### src/rtl/prog_sequencer_if.sv
// Control-side bundle of the program sequencer: start handshake, flow-control
// requests from decode, and the fetch address/status returned to the core.
interface prog_sequencer_if #(
    parameter int D = 12,
    parameter int S = 4
);
    localparam int DW = $clog2(S + 1);

    logic          req;
    logic          stall;
    logic          branch_en;
    logic          jump_en;
    logic          call_en;
    logic          ret_en;
    logic [D-1:0]  target;
    logic [D-1:0]  prog_ctr;
    logic          busy;
    logic          done;
    logic          err;
    logic [DW-1:0] depth;

    modport master (
        output req, stall, branch_en, jump_en, call_en, ret_en, target,
        input  prog_ctr, busy, done, err, depth
    );

    modport slave (
        input  req, stall, branch_en, jump_en, call_en, ret_en, target,
        output prog_ctr, busy, done, err, depth
    );
endinterface

### src/rtl/prog_sequencer.sv
// Program sequencer: generates prog_ctr for instr_ROM with jump, relative branch,
// call/return stack, stall, req/done handshake and sticky stack-fault flag.
module prog_sequencer #(
    parameter int D        = 12,
    parameter int S        = 4,
    parameter int END_ADDR = 256
) (
    input  logic              clk,
    input  logic              reset,
    prog_sequencer_if.slave   bus
);
    localparam int DW = $clog2(S + 1);
    localparam int AW = (S > 1) ? $clog2(S) : 1;
    localparam logic [D-1:0]  END_PC  = D'(END_ADDR);
    localparam logic [DW-1:0] FULL_DP = DW'(S);

    typedef enum logic [1:0] {
        ST_IDLE = 2'd0,
        ST_RUN  = 2'd1,
        ST_DONE = 2'd2
    } state_t;

    state_t        r_state;
    logic [D-1:0]  r_pc;
    logic [DW-1:0] r_depth;
    logic          r_err;
    logic          r_busy;
    logic          r_done;
    logic [D-1:0]  r_stack [S];

    state_t        w_state_nxt;
    logic [D-1:0]  w_pc_nxt;
    logic [DW-1:0] w_depth_nxt;
    logic          w_err_nxt;
    logic          w_push;
    logic          w_fault;
    logic [D-1:0]  w_pc_inc;
    logic [AW-1:0] w_wr_idx;
    logic [AW-1:0] w_rd_idx;

    assign w_pc_inc = r_pc + D'(1);
    assign w_wr_idx = AW'(r_depth);
    assign w_rd_idx = AW'(r_depth - DW'(1));

    // Next-state, next-PC and stack-control decode
    always_comb begin
        w_state_nxt = r_state;
        w_pc_nxt    = r_pc;
        w_depth_nxt = r_depth;
        w_err_nxt   = r_err;
        w_push      = 1'b0;
        w_fault     = 1'b0;
        case (r_state)
            ST_IDLE: begin
                if (bus.req) begin
                    w_state_nxt = ST_RUN;
                    w_pc_nxt    = '0;
                    w_depth_nxt = '0;
                    w_err_nxt   = 1'b0;
                end else begin
                    w_state_nxt = ST_IDLE;
                end
            end
            ST_RUN: begin
                if (!bus.stall) begin
                    if (bus.ret_en) begin
                        if (r_depth == DW'(0)) begin
                            w_fault = 1'b1;
                        end else begin
                            w_pc_nxt    = r_stack[w_rd_idx];
                            w_depth_nxt = r_depth - DW'(1);
                        end
                    end else if (bus.call_en) begin
                        if (r_depth == FULL_DP) begin
                            w_fault = 1'b1;
                        end else begin
                            w_push      = 1'b1;
                            w_depth_nxt = r_depth + DW'(1);
                            w_pc_nxt    = bus.target;
                        end
                    end else if (bus.jump_en) begin
                        w_pc_nxt = bus.target;
                    end else if (bus.branch_en) begin
                        // Same-width add is the sign-extended offset taken mod 2**D
                        w_pc_nxt = r_pc + bus.target;
                    end else begin
                        w_pc_nxt = w_pc_inc;
                    end

                    if (w_fault) begin
                        w_err_nxt   = 1'b1;
                        w_state_nxt = ST_DONE;
                    end else if (w_pc_nxt == END_PC) begin
                        w_state_nxt = ST_DONE;
                    end else begin
                        w_state_nxt = ST_RUN;
                    end
                end else begin
                    w_state_nxt = ST_RUN;
                end
            end
            ST_DONE: begin
                if (!bus.req) begin
                    w_state_nxt = ST_IDLE;
                    w_pc_nxt    = '0;
                    w_depth_nxt = '0;
                end else begin
                    w_state_nxt = ST_DONE;
                end
            end
            default: begin
                w_state_nxt = ST_IDLE;
                w_pc_nxt    = '0;
                w_depth_nxt = '0;
            end
        endcase
    end

    // State, PC and status registers
    always_ff @(posedge clk or posedge reset) begin
        if (reset) begin
            r_state <= ST_IDLE;
            r_pc    <= '0;
            r_depth <= '0;
            r_err   <= 1'b0;
            r_busy  <= 1'b0;
            r_done  <= 1'b0;
        end else begin
            r_state <= w_state_nxt;
            r_pc    <= w_pc_nxt;
            r_depth <= w_depth_nxt;
            r_err   <= w_err_nxt;
            r_busy  <= (w_state_nxt == ST_RUN);
            r_done  <= (w_state_nxt == ST_DONE);
        end
    end

    // Return-address storage; contents are don't-care after reset
    always_ff @(posedge clk) begin
        if (w_push) begin
            r_stack[w_wr_idx] <= w_pc_inc;
        end
    end

    assign bus.prog_ctr = r_pc;
    assign bus.busy     = r_busy;
    assign bus.done     = r_done;
    assign bus.err      = r_err;
    assign bus.depth    = r_depth;
endmodule

### src/flat_wrapper.sv
// flat-port wrapper written by rule: the top's interface ports become plain ports
module prog_sequencer_flat 
#(
    parameter int D        = 12,
    parameter int S        = 4,
    parameter int END_ADDR = 256
)
  (clk, reset, bus_req, bus_stall, bus_branch_en, bus_jump_en, bus_call_en, bus_ret_en, bus_target, bus_prog_ctr, bus_busy, bus_done, bus_err, bus_depth);
  prog_sequencer_if #(.D(D), .S(S)) bus_i ();
  input  logic clk;
  input  logic reset;
  input wire logic [$bits(bus_i.req)-1:0] bus_req;
  input wire logic [$bits(bus_i.stall)-1:0] bus_stall;
  input wire logic [$bits(bus_i.branch_en)-1:0] bus_branch_en;
  input wire logic [$bits(bus_i.jump_en)-1:0] bus_jump_en;
  input wire logic [$bits(bus_i.call_en)-1:0] bus_call_en;
  input wire logic [$bits(bus_i.ret_en)-1:0] bus_ret_en;
  input wire logic [$bits(bus_i.target)-1:0] bus_target;
  output wire logic [$bits(bus_i.prog_ctr)-1:0] bus_prog_ctr;
  output wire logic [$bits(bus_i.busy)-1:0] bus_busy;
  output wire logic [$bits(bus_i.done)-1:0] bus_done;
  output wire logic [$bits(bus_i.err)-1:0] bus_err;
  output wire logic [$bits(bus_i.depth)-1:0] bus_depth;
  assign bus_i.req = bus_req;
  assign bus_i.stall = bus_stall;
  assign bus_i.branch_en = bus_branch_en;
  assign bus_i.jump_en = bus_jump_en;
  assign bus_i.call_en = bus_call_en;
  assign bus_i.ret_en = bus_ret_en;
  assign bus_i.target = bus_target;
  assign bus_prog_ctr = bus_i.prog_ctr;
  assign bus_busy = bus_i.busy;
  assign bus_done = bus_i.done;
  assign bus_err = bus_i.err;
  assign bus_depth = bus_i.depth;
  prog_sequencer #(.D(D), .S(S), .END_ADDR(END_ADDR)) u_core (.clk(clk), .reset(reset), .bus(bus_i));
endmodule
### config.mk
export PLATFORM = asap7
export DESIGN_NAME = prog_sequencer_flat
export DESIGN_NICKNAME = d
export VERILOG_FILES = /design/src/rtl/prog_sequencer_if.sv /design/src/rtl/prog_sequencer.sv /design/src/flat_wrapper.sv
export SDC_FILE = /design/constraint.sdc
export NUM_CORES = 1
export LEC_CHECK = 0
export BUFFER_PORTS_ARGS = -buffer_cell BUFx2_ASAP7_75t_R
export CAP_MARGIN = 20
export CORE_MARGIN = 1
export CORE_UTILIZATION = 45
export CORNER = BC
export DETAILED_ROUTE_END_ITERATION = 10
export PLACE_DENSITY = 0.63
export SETUP_SLACK_MARGIN = 15.0
export SLEW_MARGIN = 20
export SYNTH_ARGS = -nofsm -noshare
export SYNTH_HDL_FRONTEND = slang
export SYNTH_SLANG_ARGS = --single-unit
export TNS_END_PERCENT = 5
### constraint.sdc
# times in ps, capacitances in fF
create_clock -name clk -period 460 [get_ports clk]
set_input_delay 92 -clock clk [delete_from_list [all_inputs] [get_ports clk]]
set_output_delay 92 -clock clk [all_outputs]
set_load 1 [all_outputs]
; ---- Yosys cells after proc, flatten, opt, wreduce, memory -nomap -nowiden
; Memories as Yosys holds them, arrays and structs flattened.
; Index checks and enable logic that the tools add are counted.
[word_totals]
regBits = 20
mem_bits_rw = 48
inputBits = 20
out_inout_bits = 18
wordCells = 73
n_memories = 1
[memory_table]
columns = name, words, width, read_ports, rd_ports_with_merged_regs, wr, line
row1 = u_core.r_stack, 4, 12, 1, 0, 1, prog_sequencer.sv:29  ; logic [D-1:0] r_stack [S];
[op_classes]
n_addsub = 4
n_eq_ne = 13
muxes = 43
n_reduce_logical = 6
[op_table]
columns = operator, n
row1 = $mux 12, 11
row2 = $pmux 12 s3, 1
row3 = $mux 3, 7
row4 = $mux 1, 17
row5 = $add 12x1->12 const B, 1
row6 = $add 12x12->12, 1
row7 = $eq 12x9->1 const B, 1
row8 = $ne 3x3->1 const B, 3
row9 = $pmux 3 s3, 1
row10 = $mux 2, 4
row11 = $ne 2x2->1 const B, 4
row12 = $pmux 2 s3, 1
row13 = $reduce_and 6->1, 1
row14 = $eq 2x1->1 const B, 2
row15 = $eq 2x2->1 const B, 2
row16 = $reduce_and 4->1, 1
row17 = $add 3x1->3 const B, 1
row18 = $eq 3x3->1 const B, 1
row19 = $logic_not 3->1, 1
row20 = $reduce_and 3->1, 1
row21 = $sub 3x1->3 const B, 1
row22 = $logic_not 2->1, 1
row23 = $pmux 1 s2, 1
row24 = $reduce_bool 2->1, 1

; ---- Logic depth before layout (Yosys ltp)
; Gate-level depths: netlist of run 1.
[logic_depth]
word_depth = 13
ltp_mapped = 13
depth_no_buf = 12

; ---- Least setup slack after synthesis of run 1
; No wires, ideal clock.
[synth_path]
kind = input port to flip-flop
startpoint = input port bus_target[0]
endpoint = register u_core.r_done (netlist: u_core.bus.done)
setup_ps = 14.7
arrival_time_ps = 325.0
required_time_ps = 445.3
path_slack_ps = 120.3
path_stages = 11
path_buffers = 0
cell_sequence = AND2x2 FAx1 INVx1 OA211x2 OR3x1 AO32x1 XNOR2x2 AO221x1 AND5x1 AND3x1 AO31x2
[synth_between]
elab_chain_len = 13
elab_cells_between_ends = 14
classes_between = add/sub (1) / eq/ne (2) / mux (11)
[synth_lines]
columns = item, line
row1 = "start, declared", flat_wrapper.sv:18  ; input wire logic [$bits(bus_i.target)-1:0] bus_target;
row2 = $add 12x12->12, prog_sequencer.sv:85  ; w_pc_nxt = r_pc + bus.target;
row3 = $mux 12, prog_sequencer.sv:83  ; end else if (bus.branch_en) begin
row4 = $mux 12, prog_sequencer.sv:81  ; end else if (bus.jump_en) begin
row5 = $mux 12 *, prog_sequencer.sv:73  ; end else if (bus.call_en) begin
row6 = $mux 12 *, prog_sequencer.sv:66  ; if (bus.ret_en) begin
row7 = $mux 12 *, prog_sequencer.sv:65  ; if (!bus.stall) begin
row8 = $mux 12 *, prog_sequencer.sv:53  ; case (r_state)
row9 = $eq 12x9->1 *, prog_sequencer.sv:93  ; end else if (w_pc_nxt == END_PC) begin
row10 = $mux 2 *, prog_sequencer.sv:93
row11 = $mux 2 *, prog_sequencer.sv:90  ; if (w_fault) begin
row12 = $mux 2 *, prog_sequencer.sv:65
row13 = $pmux 2 s3 *, prog_sequencer.sv:53
row14 = named net u_core.w_state_nxt[1], prog_sequencer.sv:31  ; state_t w_state_nxt;
row15 = $eq 2x2->1 *, prog_sequencer.sv:134  ; r_done <= (w_state_nxt == ST_DONE);
row16 = "end signal, assigned", prog_sequencer.sv:134
row17 = "end, declared", prog_sequencer.sv:28  ; logic r_done;
; The timed path passes the listed nets; every way through them passes the cells marked *. The select of a mux whose other input is x is not followed.
; A chain may end at the register's enable or synchronous reset.

; ---- Final worst setup path of run 1
[layout_path]
startpoint = register u_core.r_pc[0] (netlist: u_core.bus.prog_ctr[0])
endpoint = register u_core.r_done (netlist: u_core.bus.done)
[layout_between]
elab_chain_len = 13
elab_cells_between_ends = 16
classes_between = add/sub (2) / eq/ne (2) / mux (12)
[layout_lines]
columns = item, line
row1 = "start, declared", prog_sequencer.sv:24  ; logic [D-1:0] r_pc;
row2 = "start signal, assigned", prog_sequencer.sv:130  ; r_pc <= w_pc_nxt;
row3 = $add 12x1->12 / $add 12x12->12 (equally long branches), "prog_sequencer.sv:41, prog_sequencer.sv:85"
row4 = $mux 12, prog_sequencer.sv:83
row5 = $mux 12, prog_sequencer.sv:81
row6 = $mux 12, prog_sequencer.sv:73
row7 = $mux 12 *, prog_sequencer.sv:66
row8 = $mux 12 *, prog_sequencer.sv:65
row9 = $mux 12 *, prog_sequencer.sv:53
row10 = $eq 12x9->1 *, prog_sequencer.sv:93
row11 = $mux 2 *, prog_sequencer.sv:93
row12 = $mux 2 *, prog_sequencer.sv:90
row13 = $mux 2 *, prog_sequencer.sv:65
row14 = $pmux 2 s3 *, prog_sequencer.sv:53
row15 = named net u_core.w_state_nxt[1], prog_sequencer.sv:31
row16 = $eq 2x2->1 *, prog_sequencer.sv:134
; Marked as above.

==> flow_summary.ini, run 1 <==
[run_status]
status = completed

[routing]
routed_wl_um = 1590
routed_via_density = 7.71
ant_nets = 0
drt-initial-drc-count = 122
vias = 5264
drc = 0
dr.pass1.iters = 4
wire_per_inst_um = 2.32

[clocking]
cts_buffers = 9
ctsHtreeMaxLevel = 3
cts_hold_buf = 0
cts_root_buf = BUFx4
cts_tree = built
clk_transition_reported_paths_ps = 17
clock_sinks = 66
clock_latency_ps = 47
postCtsSetupBuffers = 0
cts_resized = 0
clk_path_buf_depth = 2

[critical_path]
cp_max_fo = 13
start_kind = register
crit_type = reg2reg
required_ps = 495
critPathArrivalTime_ps = 394
end_kind = register

[timing]
max_freq_ghz = 2.78
worst_pin_slew_ps = 166
max_slew_margin_pct = 48.1
drv_slew = 0
fin_worst_skew_ps = 2.81
period_needed_ps = 359
rsz0062_at_grt = false
tns_ps = 0
setup_viol = 0
hold_viol = 0
fin_crit_sh_pct = 78.1
timing.hold.ws_ps = 45.0

[global_routing]
grtUsageTotal_pct = 9.14
overflow = 0
grt_pass1_wl_um = 2410
grt_pass1_vias = 4669
grt_max_degree = 36

[floorplan]
die_h_um = 14.5
die_w_um = 14.5
num_rows = 45
dieArea_um2 = 209
core_um2 = 151
io_pins = 38
start_util_pct = 46.2

[pwr]
power.leakage_nw = 43.0
vdd_drop_max_mv = 4.42
cellPowerDensity_mw_per_mm2 = 21800

[finish]
multi_input_area_um2 = 43.6
fillerInstances = 804
seq_area_um2 = 20.8
nets = 610
antenna_cells = 0
layout-drive-gt1-share_pct = 29.3
final_cells = 683
area_delta_synth_final_pct = 8.28

[placement]
dp_hpwl_um = 1170
io_buffers = 37
gp_congestion = 0.543
place_inst = 668

[synth]
ys_seq_elements = 66
async_flop_share_pct = 27.3
synth_warnings = 1
yosysUniqueCellTypes = 39
dominantRegCellSynth = DFFHQNx1
syn_avg_cell_area_um2 = 0.124
synth_cells = 562
synth_seq_area_share_pct = 29.8
netlist_area_um2 = 69.8

[hold_path]
min_path_type = reg2reg

[flow_run]
drv_cap = 0
==> cell families (layout without fill, tap and decap cells) <==
logic type	count (synthesis)	in the layout	synth area share (%)
flops	66	66	29.8
fa+ha+maj	4	4	0.857
simple gates	181	181	23.2
other cells	1	18	0.0627
xor+xnor	24	24	5.54
compound gates	197	197	32.9
buf+inv	89	103	7.61
==> cell type report <==
type / count / area share (%)
multi-input cells: 406 / 57.7
flip-flops and latches: 66 / 27.6
repair buffers: 42 / 4.30
well taps: 90 / 3.47
clock buffers: 14 / 3.15
inverters: 46 / 2.66
tie cells: 18 / 1.04
clock inverters: 1 / 0.0965
==> cell usage in the layout, fill, tap and decap left out, drive strengths merged <==
| cell | synthesis | routed |
|---|---|---|
| AO21 | 65 | 65 |
| BUF | 43 | 56 |
| NOR2 | 49 | 49 |
| DFFHQN | 48 | 48 |
| INV | 46 | 47 |
| NAND2 | 43 | 43 |
| OA21 | 35 | 35 |
| AND2 | 26 | 26 |
| OR3 | 21 | 21 |
| AND3 | 20 | 20 |
| XNOR2 | 20 | 20 |
| DFFASRHQN | 18 | 18 |
| TIEHI | 1 | 18 |
| AO221 | 16 | 16 |
| OA211 | 15 | 15 |
| OAI22 | 12 | 12 |
| OAI21 | 10 | 10 |
| AOI21 | 9 | 9 |
| AOI22 | 9 | 9 |
| AO22 | 9 | 9 |
| OR2 | 8 | 8 |
| AND4 | 6 | 6 |
| XOR2 | 4 | 4 |
| AO32 | 4 | 4 |
| AOI221 | 3 | 3 |
| MAJ | 3 | 3 |
| OR4 | 3 | 3 |
| AOI211 | 3 | 3 |
| OA31 | 3 | 3 |
| OR5 | 2 | 2 |
| NAND3 | 2 | 2 |
| AO31 | 2 | 2 |
| OA222 | 1 | 1 |
| OA221 | 1 | 1 |
| AND5 | 1 | 1 |
| FA | 1 | 1 |
==> power by group <==
group	switching, mW	internal (mW)
Clock	0.0827	0.140
Sequential	0.118	0.402
Combinational	0.446	0.461
==> routing by layer <==
layer,GRT usage [%],up-vias,wire [um]
M3,18.6,305,787
M6,0,0,0
M4,1.58,45,128
M2,21.5,2910,628
M1,-,2004,-
M7,0,-,0
M5,2.69,0,43
==> registers in the layout, summed over array words and instances, names as in the netlist <==
name                 cells
u_core.r_stack          48
u_core.bus.prog_ctr     12
u_core.bus.depth         3
u_core.bus.busy          1
u_core.bus.done          1
u_core.bus.err           1
==> per-stage QoR <==
stage	power [mW]	setup slack (ps)	util [%]	area, um2
2_1_floorplan	1.32	120	-	70.5
3_3_place_gp	1.42	96.0	48.3	72.9
3_5_place_dp	1.43	94.3	48.4	73.1
4_1_cts	1.65	102	50.1	75.5
5_1_grt	1.70	91.2	50.1	75.5
6_report	1.65	101	50.1	75.5
==> final timing paths <==
kind	startpoint	endpoint	slack [ps]	cells past startpoint
max	u_core.bus.prog_ctr[0]	u_core.bus.done	101	12
min	u_core.r_stack[1][11]	u_core.r_stack[1][11]	45	2
max reg2reg	u_core.bus.prog_ctr[0]	u_core.bus.done	101	12
min reg2reg	u_core.r_stack[1][11]	u_core.r_stack[1][11]	45	2
max in group asynchronous	reset	u_core.bus.prog_ctr[0]	368	2
min in group asynchronous	reset	u_core.bus.prog_ctr[5]	71	2
==> Yosys cell counts (3+ instances only) <==
master,instances,share of area [%]
AND2x2,26,3.3
AND3x1,20,2.5
AND4x1,6,0.88
AO21x1,65,8.2
AO221x1,16,3.3
AO22x1,9,1.7
AO32x1,4,0.67
AOI211x1,3,0.75
AOI21x1,9,1.5
AOI221x1,3,0.88
AOI22x1,9,1.9
BUFx2,40,4.2
DFFASRHQNx1,18,9.8
DFFHQNx1,48,20
INVx1,46,2.9
MAJx2,3,0.56
NAND2x1,43,5.4
NOR2x1,49,6.1
OA211x2,15,2.5
OA21x2,35,5.1
OA31x2,3,0.94
OAI21x1,10,1.7
OAI22x1,12,2.5
OR2x2,8,1.0
OR3x1,21,2.6
OR4x1,3,0.44
XNOR2x2,19,4.4
XOR2x2,4,0.92
==> critical path, stage by stage, from the launching register on <==
cell and delay (ps):
DFFASRHQNx1 74, INVx1 22, AND2x2 23, FAx1 27, INVx1 9, OA211x2 30, OR3x1 24, AO32x1 23
XNOR2x2 21, AO221x1 22, AND5x1 34, AND3x1 21, AO31x2 16
No activity file was read; power rests on OpenSTA's default activity.
==> run 2: changes to the inputs <==
--- a/config.mk
+++ b/config.mk
@@ -11,7 +11,7 @@
 export CORE_UTILIZATION = 45
 export CORNER = BC
 export DETAILED_ROUTE_END_ITERATION = 10
-export PLACE_DENSITY = 0.63
+export PLACE_DENSITY = 0.66
 export SETUP_SLACK_MARGIN = 15.0
 export SLEW_MARGIN = 20
 export SYNTH_ARGS = -nofsm -noshare
==> constraint.sdc (replaced) <==
# times in ps, capacitances in fF
create_clock -name clk -period 289 [get_ports clk]
set_input_delay 57.8 -clock clk [delete_from_list [all_inputs] [get_ports clk]]
set_output_delay 57.8 -clock clk [all_outputs]
set_load 1 [all_outputs]
==> run 2 against run 1 <==
Against the previous run: largest cell class unchanged; via count is 6.2% higher; hold slack worse by 11 ps; worst setup slack got worse by 120 ps; die area unchanged; the flow now finishes with violations (negative setup slack); largest power group unchanged.
==> flow_summary.ini, run 2 (synthesized netlist as in run 1, its figures left out) <==
[run_status]
status = finished with violations
violations = negative setup slack

[pwr]
power.leakage_nw = 47.6
internal-power_mw = 1.65
pwr-share-seq_pct = 28.6
cellPowerDensity_mw_per_mm2 = 33800
clkPwrFrac_pct = 11.0
vdd_drop_max_mv = 7.30
p_sw_share_pct = 39.4
power_frac_comb_pct = 60.4
power_switching_mw = 1.07

[finish]
nets = 674
utilization_pct = 53.5
layout_commonest_cell = BUFx3
area_delta_synth_final_pct = 15.7
antenna_cells = 0
largest_reg_flops = 48
design_area_um2 = 80.7
final_cells = 748
layout-drive-gt1-share_pct = 36.6
top_register = u_core.r_stack
final_cell_mix = BUFx3, AO21x1, NOR2x1

[clocking]
cts_tree = built
clock_sinks = 66
clk_transition_reported_paths_ps = 19
cts_root_buf = BUFx4
clock_latency_ps = 48
ctsHtreeMaxLevel = 3
clk_path_buf_depth = 2
cts_buffers = 9

[global_routing]
overflow = 0
grtUsageTotal_pct = 9.44
grt_pass1_wl_um = 2520
grt_pass1_vias = 4884
grt_max_degree = 25

[critical_path]
path_buf_inv = 2
ff2ff_setup_slack_ps = -17
ff2ff_path_depth = 12
cpMaxStageDelayCell = DFFASRHQNx1
cp_max_fo = 3
crit_type = reg2reg
required_ps = 324
end_kind = register
start_kind = register
worstPathCellList = INVx3, AND2x4, FAx1, BUFx3, AOI221x1, OR3x1, AO32x1, XNOR2x2, AO221x1, AND5x1, AND3x1, AO31x2
critPathArrivalTime_ps = 341
r2r_end = u_core.bus.done
crit_family = simple AND/OR/NAND/NOR gates
cp_slowest_stage_delay_ps = 50
r2r-start = u_core.bus.prog_ctr[0]

[placement]
dpl_cell_area_um2 = 78.5
gp_congestion = 0.573
io_buffers = 37
place_inst = 730
dp_hpwl_um = 1250

[timing]
max_slew_margin_pct = 64.2
fin_crit_sh_pct = 106
drv_slew = 0
hold_viol = 0
fin_worst_skew_ps = 3.10
max_freq_ghz = 3.27
rsz0062_at_grt = true
period_needed_ps = 306
setup_ws_ps = -17.1
worst_pin_slew_ps = 114
setup_viol = 3
tns_ps = -29.5

[floorplan]
io_pins = 38
core_um2 = 151
dieArea_um2 = 209
num_rows = 45
die_w_um = 14.5
start_util_pct = 46.2
die_h_um = 14.5

[routing]
wire_per_inst_um = 2.15
routed_wl_um = 1610
vias = 5588
routed_via_density = 7.47
drt-initial-drc-count = 90
drc = 0
dr.pass1.iters = 4
ant_nets = 0

[hold_path]
min_path_type = in2async

[flow_run]
drv_cap = 0
-- run 2: worst register-to-register path, stage delays in order (launching register included) --
cell and delay, ps:
DFFASRHQNx1 50, INVx3 9, AND2x4 16, FAx1 25, BUFx3 20, AOI221x1 14
OR3x1 27, AO32x1 23, XNOR2x2 21, AO221x1 20, AND5x1 31, AND3x1 22
AO31x2 16
-- run 2: area by class of cell --
class	count	area (um2)
Fill cell	824	70.2
Multi-Input combinational cell	406	43.7
Sequential cell	66	20.8
Timing Repair Buffer	106	8.76
Tap cell	90	2.62
Inverter	46	2.04
Clock buffer	12	1.66
Tie cell	18	0.787
Clock inverter	4	0.365
-- run 2: power groups by stage --
stage	sequential, mW	combinational (mW)	clock, mW
after CTS	0.783	1.64	0.302
after detailed placement	0.796	1.63	0
final	0.782	1.65	0.300
after floorplan	0.764	1.35	0
after global routing	0.793	1.72	0.313
after global placement	0.794	1.62	0
-- run 2: stage by stage --
step	setup slack [ps]	hold WS, ps	total power [mW]
finish	-17.1	34.3	2.73
global placement	-27.3	44.6	2.41
detailed placement	-28.1	44.6	2.42
floorplan	-29.4	43.3	2.12
global route	-25.0	35.5	2.82
CTS	-12.5	34.4	2.73
-- run 2: layer usage --
layer	global-route usage, %	wire (um)
M2	22.3	636
M3	19.1	795
M4	1.74	133
M5	2.75	42
M6	0	0
M7	0	0
-- run 2: worst max-delay path by stage --
stage,start,to,slack (ps),cells past startpoint
finish,u_core.bus.prog_ctr[0],u_core.bus.done,-17,12
global route,u_core.bus.prog_ctr[0],u_core.bus.done,-25,12
CTS,u_core.bus.prog_ctr[0],u_core.bus.done,-12,12
detailed placement,bus_target[0],u_core.bus.done,-28,12
global placement,bus_target[0],u_core.bus.done,-27,12
floorplan,u_core.bus.prog_ctr[0],u_core.bus.done,-29,13
-- run 2: repair_timing --
action,CTS,global route
hold buffers,0,0
setup buffers,2,0
pin swaps,9,1
setup endpoints to repair,5,5
gates resized for setup,2,0
gates cloned,0,0
==> run 3: changes to the inputs <==
--- a/config.mk
+++ b/config.mk
@@ -8,13 +8,13 @@
 export BUFFER_PORTS_ARGS = -buffer_cell BUFx2_ASAP7_75t_R
 export CAP_MARGIN = 20
 export CORE_MARGIN = 1
-export CORE_UTILIZATION = 45
+export CORE_UTILIZATION = 29
 export CORNER = BC
 export DETAILED_ROUTE_END_ITERATION = 10
-export PLACE_DENSITY = 0.66
+export PLACE_DENSITY = 0.45
 export SETUP_SLACK_MARGIN = 15.0
 export SLEW_MARGIN = 20
 export SYNTH_ARGS = -nofsm -noshare
 export SYNTH_HDL_FRONTEND = slang
 export SYNTH_SLANG_ARGS = --single-unit
-export TNS_END_PERCENT = 5
+export TNS_END_PERCENT = 30
==> constraint.sdc (replaced) <==
# times in ps, capacitances in fF
create_clock -name clk -period 303 [get_ports clk]
set_input_delay 60.6 -clock clk [delete_from_list [all_inputs] [get_ports clk]]
set_output_delay 60.6 -clock clk [all_outputs]
set_load 1 [all_outputs]
==> run 3 against run 2 <==
Against the previous run: the run now ends clean; sequential power decreased by 4.1%; largest power group unchanged; total power shrank 1.9%; clock-buffer cell count increased by 2; largest cell class unchanged; sequential cell count did not move; non-clock buffer count shrank 3; die area rose by 47%; critical path depth unchanged; core utilization shrank 19 points.
==> flow_summary.ini, run 3 (synthesized netlist as in run 1, its figures left out) <==
[run_status]
status = completed

[finish]
fillerInstances = 1157
seq_area_um2 = 20.8
area_delta_synth_final_pct = 17.3
multi_input_area_um2 = 43.8
largest_reg_flops = 48
final_cells = 769
final_cell_mix = AO21x1, BUFx3, NOR2x1
antenna_cells = 0
top_register = u_core.r_stack
nets = 671
layout-drive-gt1-share_pct = 36.5
utilization_pct = 34.4

[floorplan]
start_util_pct = 29.4
num_rows = 57
dieArea_um2 = 307
die_h_um = 17.5
core_um2 = 238
io_pins = 38
die_w_um = 17.5

[routing]
ant_nets = 0
vias = 5679
drt-m2-wl_um = 838
routed_via_density = 7.38
drc = 0
dr_wl_m4_um = 126
wl_m3_um = 895
drt-initial-drc-count = 121
routed_wl_um = 1890
dr.pass1.iters = 4
wire_per_inst_um = 2.46

[clocking]
ctsHtreeMaxLevel = 3
cts_root_buf = BUFx4
clock_sinks = 66
clk_path_buf_depth = 2
cts_buffers = 9
clock_latency_ps = 48
clk_transition_reported_paths_ps = 20
cts_tree = built
cts_hold_buf = 0

[timing]
max_freq_ghz = 3.31
setup_viol = 0
hold_viol = 0
setup_ws_ps = 1.19
drv_slew = 0
period_needed_ps = 302
rsz0062_at_grt = true
fin_crit_sh_pct = 99.6
max_slew_margin_pct = 56.1
fin_worst_skew_ps = 3.54
worst_pin_slew_ps = 140

[placement]
io_buffers = 37
place_inst = 747
dp_hpwl_um = 1400
place_ws_ps = -20.4
gp_congestion = 0.601

[global_routing]
grtUsageTotal_pct = 7.54
grtUsagem4_pct = 1.41
grt_pass1_wl_um = 2860
grt_max_degree = 27
top_usage_layer = M2
gr-usage-m2_pct = 19.3
grt_pass1_vias = 4978
m3_usage_pct = 14.6
overflow = 0

[flow_run]
drv_cap = 0

[pwr]
vdd_drop_max_mv = 5.66
power.leakage_nw = 48.2
cellPowerDensity_mw_per_mm2 = 32700
p_total_mw = 2.68

[hold_path]
min_path_type = in2async

[critical_path]
required_ps = 337
cp_max_fo = 2
crit_type = reg2reg
end_kind = register
start_kind = register
critPathArrivalTime_ps = 336
## run 3: changes by cell type in the layout (fill, tap and decap cells not counted), sizes merged
cell	previous run	this run
INV	50	48
BUF	118	117
## run 3: area by class of cell
type	count	share of cell area, %
sequential	66	25.4
timing repair buffer	103	10.4
tap	114	4.06
tie	18	0.962
clock inverter	2	0.267
clock buffer	14	2.76
inverter	46	2.49
multi-input combinational	406	53.6
## run 3: power by group
part	leakage (nW)	internal [mW]	switching [mW]
logic	36.7	0.813	0.771
registers	9.24	0.610	0.140
clock network	2.18	0.202	0.142
## run 3: metrics by stage
step	TNS [ps]	area (um2)	hold slack [ps]
after floorplan	-18.2	70.7	43.3
final	0	81.8	43.0
after CTS	0	81.5	42.8
after global routing	-19.6	81.8	41.8
after detailed placement	-35.0	78.6	44.8
after global placement	-35.0	78.6	44.6
## run 3: path summary, 6_finish.rpt
path                                        start                     end  slack [ps]  depth (start not counted)
max                        u_core.bus.prog_ctr[0]         u_core.bus.done           1                         12
min                                         reset  u_core.bus.prog_ctr[7]          43                          2
max reg2reg                u_core.bus.prog_ctr[0]         u_core.bus.done           1                         12
min reg2reg                  u_core.r_stack[1][2]    u_core.r_stack[1][2]          45                          2
max in group asynchronous                   reset     u_core.bus.depth[0]         234                          2
min in group clk             u_core.r_stack[1][2]    u_core.r_stack[1][2]          45                          2
## run 3: layer usage
| layer | vias up | part of all wire (%) |
|---|---|---|
| M1 | 2128 | - |
| M6 | 0 | 0 |
| M2 | 3229 | 44 |
| M5 | 0 | 1.7 |
| M7 | - | 0 |
| M4 | 38 | 6.7 |
| M3 | 284 | 47 |
## run 3: worst max-delay path: stages, from the launching register on
cell         delay [ps]
DFFASRHQNx1          50
INVx3                 8
AND2x4               15
FAx1                 21
INVx1                 8
OA211x2              29
OR3x1                24
AO32x1               23
XNOR2x2              21
AO221x1              22
AND5x2               27
AND3x1               21
AO31x2               16
## run 3: what timing repair did
| item | 4_1_cts | 5_1_grt |
|---|---|---|
| setup endpoints to repair | 5 | 5 |
| pin swaps | 8 | 7 |
| resized for setup | 1 | 1 |
| hold endpoints to repair | 0 | 0 |
| setup buffers | 4 | 2 |
